File: src/rtl/avalon_arb_pkg.sv
// Shared types and constants for the two-requester Avalon-MM arbiter.
package avalon_arb_pkg;

    localparam int unsigned DATA_WIDTH = 64;
    localparam int unsigned BYTES      = 8;

    typedef enum logic [1:0] {
        ARB_IDLE  = 2'd0,
        ARB_HOLD0 = 2'd1,
        ARB_HOLD1 = 2'd2
    } arb_state_t;

    typedef logic master_id_t;

endpackage

File: src/rtl/arb_resp_fifo.sv
// In-order FIFO of requester IDs for reads awaiting s_readdatavalid.
// Push while full and pop while empty are dropped internally.
module arb_resp_fifo
    import avalon_arb_pkg::*;
#(
    parameter int unsigned DEPTH = 4
) (
    input  logic       i_clk,
    input  logic       i_rst_n,
    input  logic       i_push,
    input  logic       i_pop,
    input  master_id_t i_id,
    output master_id_t o_id,
    output logic       o_full,
    output logic       o_empty
);

    localparam int unsigned PtrW = (DEPTH > 1) ? $clog2(DEPTH) : 1;
    localparam int unsigned CntW = PtrW + 1;

    logic [DEPTH-1:0] r_mem;
    logic [PtrW-1:0]  r_wr_ptr;
    logic [PtrW-1:0]  r_rd_ptr;
    logic [CntW-1:0]  r_count;
    logic             w_push;
    logic             w_pop;

    assign o_full  = (r_count == CntW'(DEPTH));
    assign o_empty = (r_count == '0);
    assign w_push  = i_push & ~o_full;
    assign w_pop   = i_pop & ~o_empty;
    assign o_id    = r_mem[r_rd_ptr];

    // Storage, pointers and occupancy; pointers wrap naturally as DEPTH is a power of two.
    always_ff @(posedge i_clk or negedge i_rst_n) begin
        if (!i_rst_n) begin
            r_mem    <= '0;
            r_wr_ptr <= '0;
            r_rd_ptr <= '0;
            r_count  <= '0;
        end else begin
            if (w_push) begin
                r_mem[r_wr_ptr] <= i_id;
                r_wr_ptr        <= r_wr_ptr + PtrW'(1);
            end
            if (w_pop) begin
                r_rd_ptr <= r_rd_ptr + PtrW'(1);
            end
            if (w_push && !w_pop) begin
                r_count <= r_count + CntW'(1);
            end else if (!w_push && w_pop) begin
                r_count <= r_count - CntW'(1);
            end
        end
    end

endmodule

File: src/rtl/avalon_arbiter.sv
// Two-requester Avalon-MM arbiter onto one pipelined slave port.
// Define AVALON_ARB_RR_EN for round-robin contention resolution; default is fixed priority
// (requester 0 wins).
module avalon_arbiter
    import avalon_arb_pkg::*;
#(
    parameter int unsigned ADDR_WIDTH      = 16,
    parameter int unsigned MAX_OUTSTANDING = 4
) (
    input  logic                  clock,
    input  logic                  reset,
    input  logic [ADDR_WIDTH-1:0] m0_address,
    input  logic [BYTES-1:0]      m0_byteenable,
    input  logic                  m0_read,
    input  logic                  m0_write,
    input  logic [DATA_WIDTH-1:0] m0_writedata,
    output logic [DATA_WIDTH-1:0] m0_readdata,
    output logic                  m0_waitrequest,
    output logic                  m0_readdatavalid,
    input  logic [ADDR_WIDTH-1:0] m1_address,
    input  logic [BYTES-1:0]      m1_byteenable,
    input  logic                  m1_read,
    input  logic                  m1_write,
    input  logic [DATA_WIDTH-1:0] m1_writedata,
    output logic [DATA_WIDTH-1:0] m1_readdata,
    output logic                  m1_waitrequest,
    output logic                  m1_readdatavalid,
    output logic [ADDR_WIDTH-1:0] s_address,
    output logic [BYTES-1:0]      s_byteenable,
    output logic                  s_read,
    output logic                  s_write,
    output logic [DATA_WIDTH-1:0] s_writedata,
    input  logic [DATA_WIDTH-1:0] s_readdata,
    input  logic                  s_waitrequest,
    input  logic                  s_readdatavalid,
    output logic                  err_unexpected
);

    arb_state_t r_state;
    arb_state_t w_state_next;
    logic       w_gnt_valid;
    master_id_t w_gnt_id;
    logic       w_sel1;
    logic       w_elig0;
    logic       w_elig1;
    logic       w_full;
    logic       w_empty;
    logic       w_push;
    logic       w_pop;
    master_id_t w_head;
    logic       r_err;

    // A read is only eligible with FIFO room; a same-cycle pop does not free a slot.
    assign w_elig0 = m0_write | (m0_read & ~w_full);
    assign w_elig1 = m1_write | (m1_read & ~w_full);

    assign w_push = s_read & ~s_waitrequest;
    assign w_pop  = reset & s_readdatavalid & ~w_empty;

    assign m0_readdata      = s_readdata;
    assign m1_readdata      = s_readdata;
    assign m0_readdatavalid = w_pop & (w_head == 1'b0);
    assign m1_readdatavalid = w_pop & (w_head == 1'b1);
    assign err_unexpected   = r_err;

`ifdef AVALON_ARB_RR_EN
    master_id_t r_last;

    // Remember who last completed a transfer so contention favours the other requester.
    always_ff @(posedge clock or negedge reset) begin
        if (!reset) begin
            r_last <= 1'b1;
        end else if ((s_read | s_write) & ~s_waitrequest) begin
            r_last <= w_gnt_id;
        end
    end
`endif

    // FSM state register.
    always_ff @(posedge clock or negedge reset) begin
        if (!reset) begin
            r_state <= ARB_IDLE;
        end else begin
            r_state <= w_state_next;
        end
    end

    // Next state: lock onto a stalled winner until the slave accepts.
    always_comb begin
        w_state_next = r_state;
        unique case (r_state)
            ARB_IDLE: begin
                if (w_gnt_valid && s_waitrequest) begin
                    w_state_next = w_gnt_id ? ARB_HOLD1 : ARB_HOLD0;
                end
            end
            ARB_HOLD0, ARB_HOLD1: begin
                if (!s_waitrequest) begin
                    w_state_next = ARB_IDLE;
                end
            end
            default: w_state_next = ARB_IDLE;
        endcase
    end

    // Outputs: grant decision and request mux; everything gated off while reset is low.
    always_comb begin
        w_gnt_valid = 1'b0;
        w_gnt_id    = 1'b0;
        if (reset) begin
            unique case (r_state)
                ARB_IDLE: begin
                    if (w_elig0 && w_elig1) begin
                        w_gnt_valid = 1'b1;
`ifdef AVALON_ARB_RR_EN
                        w_gnt_id    = ~r_last;
`else
                        w_gnt_id    = 1'b0;
`endif
                    end else if (w_elig0) begin
                        w_gnt_valid = 1'b1;
                        w_gnt_id    = 1'b0;
                    end else if (w_elig1) begin
                        w_gnt_valid = 1'b1;
                        w_gnt_id    = 1'b1;
                    end
                end
                ARB_HOLD0: begin
                    w_gnt_valid = 1'b1;
                    w_gnt_id    = 1'b0;
                end
                ARB_HOLD1: begin
                    w_gnt_valid = 1'b1;
                    w_gnt_id    = 1'b1;
                end
                default: ;
            endcase
        end

        w_sel1         = w_gnt_valid & w_gnt_id;
        s_address      = w_sel1 ? m1_address    : m0_address;
        s_byteenable   = w_sel1 ? m1_byteenable : m0_byteenable;
        s_writedata    = w_sel1 ? m1_writedata  : m0_writedata;
        s_read         = w_gnt_valid & (w_sel1 ? m1_read  : m0_read);
        s_write        = w_gnt_valid & (w_sel1 ? m1_write : m0_write);
        m0_waitrequest = (w_gnt_valid && !w_gnt_id) ? s_waitrequest : 1'b1;
        m1_waitrequest = (w_gnt_valid &&  w_gnt_id) ? s_waitrequest : 1'b1;
    end

    // Sticky flag for a response that no accepted read is waiting on.
    always_ff @(posedge clock or negedge reset) begin
        if (!reset) begin
            r_err <= 1'b0;
        end else if (s_readdatavalid && w_empty) begin
            r_err <= 1'b1;
        end
    end

    arb_resp_fifo #(
        .DEPTH (MAX_OUTSTANDING)
    ) u_resp_fifo (
        .i_clk   (clock),
        .i_rst_n (reset),
        .i_push  (w_push),
        .i_pop   (w_pop),
        .i_id    (w_gnt_id),
        .o_id    (w_head),
        .o_full  (w_full),
        .o_empty (w_empty)
    );

endmodule

File: config.mk
export PLATFORM = ihp-sg13g2
export DESIGN_NAME = avalon_arbiter
export DESIGN_NICKNAME = d
export VERILOG_FILES = /design/src/rtl/avalon_arb_pkg.sv /design/src/rtl/arb_resp_fifo.sv /design/src/rtl/avalon_arbiter.sv
export SDC_FILE = /design/constraint.sdc
export NUM_CORES = 1
export LEC_CHECK = 0
export BUFFER_PORTS_ARGS = -buffer_cell sg13g2_buf_2
export CORE_MARGIN = 20
export CORE_UTILIZATION = 32
export DETAILED_ROUTE_END_ITERATION = 8
export PLACE_DENSITY = 0.93
export SYNTH_ARGS = -nofsm -noshare
export SYNTH_HDL_FRONTEND = slang
export SYNTH_SLANG_ARGS = --single-unit
export TNS_END_PERCENT = 5
File: constraint.sdc
create_clock -name clock -period 1.55 [get_ports clock]
set_input_delay 0.31 -clock clock [delete_from_list [all_inputs] [get_ports clock]]
set_output_delay 0.31 -clock clock [all_outputs]
set_load 0.02 [all_outputs]
==> results.cfg, run 1 <==
[sta]
drv_fanout = 0
worst_pin_slew_ns = 0.259
fin_crit_sh = 1.12
hold_violations = 0
rsz0062_at_grt = yes
fin_skew_ns = 0.0116
max_freq_mhz = 576
slew_headroom = 0.897
setup_viol = 92
min_period_ns = 1.73
drv_slew = 0
layout_setup_ws_ns = -0.185

[setup_path]
crit_arrival_ns = 1.42
worstSetupStartpointType = flip-flop
end_kind = primary output
cp_slowest_cell = dfrbpq_2
slowest_delay_ns = 0.21
crit_chain = nor2b_2 > a21o_2 > a21oi_2 > nor2_2 > buf_8 > buf_8 > buf_1 > mux2_1 > buf_2
worstPathRequired_ns = 1.24
path_max_fanout = 6
worstSetupPathType = reg -> out
cpMostUsedCell = buf_8

[floorplan]
initial_core_util = 0.337
die_h_um = 159
rows = 30
num_io_pins = 471
taps = 0
core_region_area_um2 = 13500
dieArea_um2 = 25400
die_width_um = 159

[pwr]
p_switching_w = 0.000695
internal-power_w = 0.00145
peakVddDrop_uv = 4310
seqPwrFrac = 0.339
leakage_nw = 490
comb_power_share = 0.592
p_per_area_nw_per_um2 = 297
p_clk_frac = 0.069
p_sw_frac = 0.324

[clock_tree]
clock-sinks = 14
cts_tree = done
cts_root_buffer = buf_4
path_clk_slew_ns = 0.06
h-tree-depth = 1
cts_buffers = 3
clockBufferDepth = 2
clock_latency_ns = 0.18

[global_routing]
grt_max_degree = 9
grt_pass1_vias = 3385
grt_pass1_wl_um = 31800
globalRoutemetal3Util = 0.179
grt.overflow.total = 0
antenna_found_initial = 0
busiest_layer = Metal2
grt_util_all_layers = 0.118
use_metal2 = 0.282
grt_use_metal4 = 0.0201

[finish]
drive_gt1_frac = 0.631
fin_util = 0.535
syn_to_final_growth_pct = 58.8
num_antenna_cells = 0
num-fill-cells = 673
nets = 771

[yosys]
ys_types = 35
synth_flop_cell = dfrbpq_1
ys_warn_count = 1
synth_nets = 574
synth_area_um2 = 4550
ys_ff_latch = 14
ys_seq_area_frac = 0.151
postSynthCellCount = 326
synth.avg_cell_area_um2 = 14.0

[routing]
viasPerCell = 6.77
wirelength_um = 25700
first_pass_iters = 4
drtIter0Drc = 383
drcViolationCount = 0
ant_nets = 0
post_drt_wl_per_cell_um = 49.3
vias = 3525

[outcome]
status = complete, but fails checks
failed_checks = setup timing

[hold_path]
hp-class = reg -> reg

[placement]
place.gp.congestion = 0.731
portBuffers = 278
hpwl_um = 19500
pre_cts_ws_ns = -0.0692

[job]
max_cap_violations = 0
-- final timing paths --
path | from | endpoint | slack, ns | cells past startpoint
max in group asynchronous | reset | r_state[0]$_DFFE_PN0P_ | 0.79 | 3
setup / recovery | u_resp_fifo.r_count[2]$_DFFE_PN0P_ | s_writedata[3] | -0.18 | 9
hold / removal | err_unexpected$_DFFE_PN0P_ | err_unexpected$_DFFE_PN0P_ | 0.28 | 2
setup reg to reg | u_resp_fifo.r_count[2]$_DFFE_PN0P_ | u_resp_fifo.r_mem[2]$_DFFE_PN0P_ | 0.05 | 9
min in group asynchronous | reset | u_resp_fifo.r_wr_ptr[1]$_DFFE_PN0P_ | 0.50 | 2
hold reg to reg | err_unexpected$_DFFE_PN0P_ | err_unexpected$_DFFE_PN0P_ | 0.28 | 2
-- kinds of logic (layout without fill, tap and decap cells) --
logic type,count (synthesis),count (layout),synth area share
buffers and inverters,147,342,0.298
multiplexers,94,94,0.380
AND/OR/NAND/NOR,51,51,0.117
AO/OA/AOI/OAI,14,14,0.0347
flip-flops,14,14,0.151
XOR/XNOR,6,6,0.0191
-- layer usage --
metal | share of wire | routed length (µm)
Metal2 | 0.44 | 11200
Metal3 | 0.41 | 10700
Metal4 | 0.13 | 3360
Metal5 | 0.019 | 485
-- critical path: cells and delay by family, from the launching register on --
family                 cells  cell delay, ns
and+or+nand+nor            2            0.21
muxes                      1            0.19
DFF                        1            0.21
AOI/OAI and AO/OA          2            0.22
buffers and inverters      4            0.42
-- cells in the mapped netlist, types with 4 or more instances --
cell | count | area (µm²)
buf_1 | 129 | 936
a21oi_1 | 5 | 45.4
xnor2_1 | 4 | 58.1
nor2_1 | 6 | 43.5
buf_8 | 4 | 94.3
buf_16 | 6 | 272
nand4_1 | 4 | 43.5
nand2_1 | 7 | 50.8
nor2b_1 | 4 | 36.3
mux2_1 | 90 | 1630
nand2b_1 | 5 | 45.4
dfrbpq_1 | 14 | 686
inv_1 | 7 | 38.1
-- sequential cells by signal, indices dropped and copies added (netlist names) --
name / count
u_resp_fifo.r_mem: 4
u_resp_fifo.r_count: 3
r_state: 2
u_resp_fifo.r_rd_ptr: 2
u_resp_fifo.r_wr_ptr: 2
err_unexpected: 1
-- power groups by stage --
stage	combinational [W]	sequential [W]	clock [W]
after floorplan	0.000771	0.000728	0
after global placement	0.000996	0.000720	0
after detailed placement	0.00103	0.000728	0
after CTS	0.00115	0.000721	0.000143
after global routing	0.00132	0.000738	0.000159
final	0.00127	0.000727	0.000147
-- layout by cell type, fill, tap and decap left out, types with 5 or more instances in the layout --
cell	instances
buf_2	250
mux2_1	90
buf_8	42
buf_1	24
dfrbpq_1	11
buf_4	10
buf_16	9
nand2_1	7
inv_1	7
nor2_1	6
nand2b_1	5
a21oi_1	5
-- per-stage QoR --
step / total power (W) / TNS, ns / area (µm²) / std cells / hold slack, ns
after floorplan: 0.00150 / 0 / 4550 / 326 / 0.268
after global placement: 0.00172 / -0.0361 / 6320 / 511 / 0.270
after detailed placement: 0.00176 / -0.856 / 6320 / 511 / 0.274
after CTS: 0.00201 / -5.52 / 6890 / 519 / 0.288
after global routing: 0.00222 / -18.51 / 7220 / 521 / 0.296
final: 0.00214 / -12.33 / 7220 / 521 / 0.284
-- layout make-up --
cell class	instances	area, µm²	share of cell area
multi-input combinational	165	2510	0.347
timing repair buffer	332	3940	0.546
inverter	7	38.1	0.00527
sequential	14	691	0.0957
clock buffer	3	43.5	0.00603
-- timing repair --
item                       in CTS  in global routing
hold buffers                    0                  0
gates resized for setup        36                 31
setup endpoints to repair      82                 92
setup buffers                   5                  2
pin swaps                       5                  4
(Power assumes the default switching activity.)
==> run 2: changes to the inputs <==
- CORE_AREA: not set -> 20 20 141 144
- CORE_MARGIN: 20 -> not set
- CORE_UTILIZATION: 32 -> not set
- DIE_AREA: not set -> 0 0 161 164
- PLACE_DENSITY: 0.93 -> 0.91
- clock period: 1.55 -> 2 ns (I/O delays scaled with it)
==> run 2 against run 1 <==
  * The run now ends clean
  * Sequential power down 21%
  * Clock skew down 0.0097 ns
  * Setup slack gained 0.27 ns
  * Cell count decreased by 5.6%
  * Worst hold slack better by 0.0038 ns
  * Total power down 33%
  * Clock-buffer cell count did not move
  * Via count shrank 20%
  * Design area down 16%
  * Critical path depth unchanged
  * Largest power group unchanged
  * Highest routed layer is now Metal4
==> results.cfg, run 2 (synthesized netlist as in run 1, its figures left out) <==
[clock_tree]
cts_root_buffer = buf_4
h-tree-depth = 1
clockBufferDepth = 2
cts_buffers = 3
ctsHoldBuffers = 0
cts_tree = done
clock-sinks = 14
path_clk_slew_ns = 0.04
clock_latency_ns = 0.17

[placement]
portBuffers = 278
pre_cts_ws_ns = -0.00797
hpwl_um = 17600
place.gp.congestion = 0.744

[pwr]
comb_power_share = 0.527
seqPwrFrac = 0.397
p_sw_frac = 0.318
p_per_area_nw_per_um2 = 237
leakage_nw = 586
p_total_w = 0.00144
peakVddDrop_uv = 2670
internal-power_w = 0.000982
p_clk_frac = 0.076
p_switching_w = 0.000458

[setup_path]
path_max_fanout = 8
worstSetupStartpointType = flip-flop
worstSetupPathType = reg -> out
end_kind = primary output
crit_arrival_ns = 1.51
worstPathRequired_ns = 1.60

[global_routing]
globalRoutemetal3Util = 0.159
use_metal2 = 0.214
grt_pass1_vias = 2979
grt_max_degree = 9
busiest_layer = Metal2
antenna_found_initial = 0
grt_use_metal4 = 0.0134
grt_pass1_wl_um = 26200
grt_util_all_layers = 0.0945
grt.overflow.total = 0

[finish]
syn_to_final_growth_pct = 33.5
drive_gt1_frac = 0.634
num-fill-cells = 880
fin_util = 0.417
largest_reg_flops = 4
layout_common_cells = buf_2, mux2_1, dfrbpq_1
num_antenna_cells = 0
largest_register = u_resp_fifo.r_mem
final_common_cell = buf_2
nets = 742
top_regs = u_resp_fifo.r_mem x4, u_resp_fifo.r_count x3

[sta]
drv_slew = 0
hold_violations = 0
worst_pin_slew_ns = 0.221
drv_fanout = 0
max_freq_mhz = 523
layout_setup_ws_ns = 0.0862
rsz0062_at_grt = no
setup_viol = 0
min_period_ns = 1.91
hold_ws_ns = 0.288
fin_skew_ns = 0.00192
fin_crit_sh = 0.957
slew_headroom = 0.912

[floorplan]
initial_core_util = 0.312
num_io_pins = 471
dieArea_um2 = 26400
die_h_um = 164
die_width_um = 161
core_region_area_um2 = 14600
taps = 0
rows = 32

[routing]
post_drt_wl_per_cell_um = 39.6
vias = 2836
drcViolationCount = 0
first_pass_iters = 4
wirelength_um = 19500
ant_nets = 0
viasPerCell = 5.76
drtIter0Drc = 220

[outcome]
status = completed

[job]
max_cap_violations = 0

[hold_path]
hp-class = reg -> reg
==> run 2: cell count changes in the layout (fill, tap and decap cells not counted), sizes merged <==
cell  change
buf      -29
==> run 2: worst paths after layout <==
kind                       cells past startpoint                               end                               start  slack, ns
min reg2reg                                    2        err_unexpected$_DFFE_PN0P_          err_unexpected$_DFFE_PN0P_       0.29
min                                            2        err_unexpected$_DFFE_PN0P_          err_unexpected$_DFFE_PN0P_       0.29
max                                            9                   s_writedata[33]  u_resp_fifo.r_count[0]$_DFFE_PN0P_       0.09
max reg2reg                                    7  u_resp_fifo.r_mem[3]$_DFFE_PN0P_  u_resp_fifo.r_count[0]$_DFFE_PN0P_       0.59
min in group asynchronous                      2            r_state[1]$_DFFE_PN0P_                               reset       0.60
max in group asynchronous                      3  u_resp_fifo.r_mem[0]$_DFFE_PN0P_                               reset       1.16
==> run 2: cell type report <==
type                       instances  area (µm²)  area share
clock buffer                       3        43.5     0.00717
inverter                           7        38.1     0.00627
multi-input combinational        165        2510       0.413
sequential                        14         689       0.114
timing repair buffer             303        2790       0.460
==> run 2: worst max-delay path, cell delays in order (launching register included) <==
cell and delay [ns]:
dfrbpq_2 0.23, nor2_2 0.12, a21o_2 0.17, a21oi_2 0.07, nor2_2 0.13, buf_8 0.13
buf_2 0.09, buf_4 0.13, mux2_1 0.17, buf_2 0.11
==> run 2: stage by stage <==
stage | instance area [µm²] | setup TNS, ns | std cells
floorplan | 4550 | 0 | 326
global placement | 5980 | 0 | 485
detailed placement | 5990 | -0.0464 | 486
CTS | 6050 | 0 | 490
global route | 6070 | 0 | 492
finish | 6070 | 0 | 492
==> run 2: per-layer routing <==
layer,wire (µm),up-vias
Metal5,0,-
Metal4,955,0
Metal3,9320,135
Metal2,9200,1373
Metal1,-,1328
==> run 2: power by group through the flow <==
stage                     Sequential [W]  Clock [W]  Combinational (W)
after floorplan                 0.000564          0           0.000598
after global placement          0.000575          0           0.000723
after detailed placement        0.000576          0           0.000740
after CTS                       0.000571   0.000114           0.000744
after global routing            0.000582   0.000126           0.000802
final                           0.000572   0.000109           0.000760
==> run 2: timing repair <==
item / CTS / global route
setup buffers: 1 / 2
gates resized for setup: 1 / 4
endpoints found under the setup margin: 8 / 36
pin swaps: 1 / 2
==> run 3: changes to the inputs <==
- PLACE_DENSITY: 0.91 -> 0.87
==> run 3 against run 2 <==
  * Total power fell by 0.35%
  * Largest cell class unchanged
  * Global-route usage decreased by 0.73 points
  * Combinational power decreased by 2.9%
  * Clock-buffer cell count is the same
  * Critical endpoint is now s_writedata[20]
  * Clock power grew 4%
  * Worst hold slack better by 0.0066 ns
  * Highest routed layer is now Metal5
  * Routed wire length shrank 6.9%
==> results.cfg, run 3 (synthesized netlist as in run 1, its figures left out) <==
[outcome]
status = completed

[pwr]
leakage_nw = 583
p_clk_frac = 0.079
p_sw_frac = 0.323
p_total_w = 0.00144
seqPwrFrac = 0.407
peakVddDrop_uv = 2210
p_switching_w = 0.000464
p_per_area_nw_per_um2 = 239
internal-power_w = 0.000972
comb_power_share = 0.514

[sta]
fin_crit_sh = 0.976
slew_headroom = 0.894
drv_fanout = 0
fin_skew_ns = 0.00162
setup_viol = 0
worst_pin_slew_ns = 0.265
min_period_ns = 1.95
max_freq_mhz = 512
drv_slew = 0
hold_violations = 0
rsz0062_at_grt = no
hold_ws_ns = 0.295

[hold_path]
hp-class = reg -> reg

[routing]
ant_nets = 0
post_drt_wl_per_cell_um = 37.2
drtIter0Drc = 140
wl_metal4_um = 767
drcViolationCount = 0
viasPerCell = 5.66
wl_metal3_um = 8200
vias = 2761
wirelength_um = 18100
first_pass_iters = 4
wl_metal2_um = 9160

[floorplan]
die_h_um = 164
taps = 0
num_io_pins = 471
dieArea_um2 = 26400
initial_core_util = 0.312
rows = 32
core_region_area_um2 = 14600
die_width_um = 161

[setup_path]
crit_chain = buf_2 > nor2_1 > a21o_2 > a21oi_2 > nor2_2 > buf_8 > buf_1 > mux2_1 > buf_2
slowest_delay_ns = 0.23
end_kind = primary output
worstPathRequired_ns = 1.60
cpMostUsedCell = buf_2
path_max_fanout = 8
cp_slowest_cell = buf_1
worstSetupPathType = in -> out
worstSetupStartpointType = input pin
crit_arrival_ns = 1.55

[clock_tree]
clock_latency_ns = 0.17
post-cts-setup-buffers = 0
h-tree-depth = 1
clock-sinks = 14
path_clk_slew_ns = 0.05
cts_root_buffer = buf_4
clockBufferDepth = 2
cts_buffers = 3
ctsHoldBuffers = 0
cts_tree = done

[global_routing]
grt.overflow.total = 0
grt_max_degree = 9
grt_pass1_wl_um = 24800
grt_util_all_layers = 0.0871
antenna_found_initial = 0
grt_pass1_vias = 2941

[finish]
final_common_cell = buf_2
num-fill-cells = 907
largest_reg_flops = 4
seq_area_um2 = 691
top_regs = u_resp_fifo.r_mem x4, u_resp_fifo.r_count x3
num_antenna_cells = 0
layout_common_cells = buf_2, mux2_1, dfrbpq_1
drive_gt1_frac = 0.639
fin_util = 0.413
syn_to_final_growth_pct = 32.2
multiInputGateArea_um2 = 2510
nets = 738
largest_register = u_resp_fifo.r_mem

[job]
max_cap_violations = 0

[placement]
portBuffers = 278
place.gp.congestion = 0.692
hpwl_um = 16600
[run 3: changes by cell type in the layout (fill, tap and decap cells not counted), sizes merged]
cell	previous run	this run
buf	306	302
[run 3: routing by layer]
layer / GRT usage / share of wire / vias up
Metal5: 0 / 0.00039 / -
Metal4: 0.0100 / 0.042 / 2
Metal3: 0.139 / 0.45 / 126
Metal2: 0.210 / 0.51 / 1310
Metal1: - / - / 1323
[run 3: layout make-up]
class	count	area share
Clock buffer	3	0.00724
Timing Repair Buffer	299	0.454
Sequential cell	14	0.115
Inverter	7	0.00633
Multi-Input combinational cell	165	0.417
[run 3: worst paths after layout]
| check | start | endpoint | slack [ns] | depth (start not counted) |
|---|---|---|---|---|
| min in group asynchronous | reset | u_resp_fifo.r_count[1]$_DFFE_PN0P_ | 0.58 | 2 |
| worst min-delay path | err_unexpected$_DFFE_PN0P_ | err_unexpected$_DFFE_PN0P_ | 0.29 | 2 |
| worst max register to register | u_resp_fifo.r_count[2]$_DFFE_PN0P_ | u_resp_fifo.r_count[1]$_DFFE_PN0P_ | 0.62 | 6 |
| worst max-delay path | m0_read | s_writedata[20] | 0.05 | 9 |
| max in group asynchronous | reset | u_resp_fifo.r_mem[3]$_DFFE_PN0P_ | 1.13 | 3 |
| worst min register to register | err_unexpected$_DFFE_PN0P_ | err_unexpected$_DFFE_PN0P_ | 0.29 | 2 |
[run 3: what timing repair did]
action / CTS / global route
pin swaps: 0 / 1
setup endpoints to repair: 26 / 59
cloned: 0 / 0
resized for setup: 4 / 6
[run 3: critical path, delay by kind of cell]
| kind | cells | cell delay, ns |
|---|---|---|
| muxes | 1 | 0.23 |
| buffers and inverters | 4 | 0.53 |
| and+or+nand+nor | 2 | 0.21 |
| AOI/OAI and AO/OA | 2 | 0.20 |
[run 3: through the flow]
stage / TNS, ns / cell area (µm²) / setup WS (ns) / std cells
floorplan: 0 / 4550 / 0.341 / 326
global placement: 0 / 5950 / 0.0930 / 485
detailed placement: -0.00853 / 5950 / -0.00474 / 485
CTS: 0 / 6000 / 0.00477 / 488
global route: 0 / 6020 / 0.00298 / 488
finish: 0 / 6020 / 0.0485 / 488
[run 3: power by group through the flow]
stage	Clock, W	Combinational (W)	Sequential, W
floorplan	0	0.000598	0.000564
global placement	0	0.000705	0.000578
detailed placement	0	0.000731	0.000586
CTS	0.000115	0.000736	0.000580
global route	0.000126	0.000782	0.000594
finish	0.000113	0.000738	0.000585
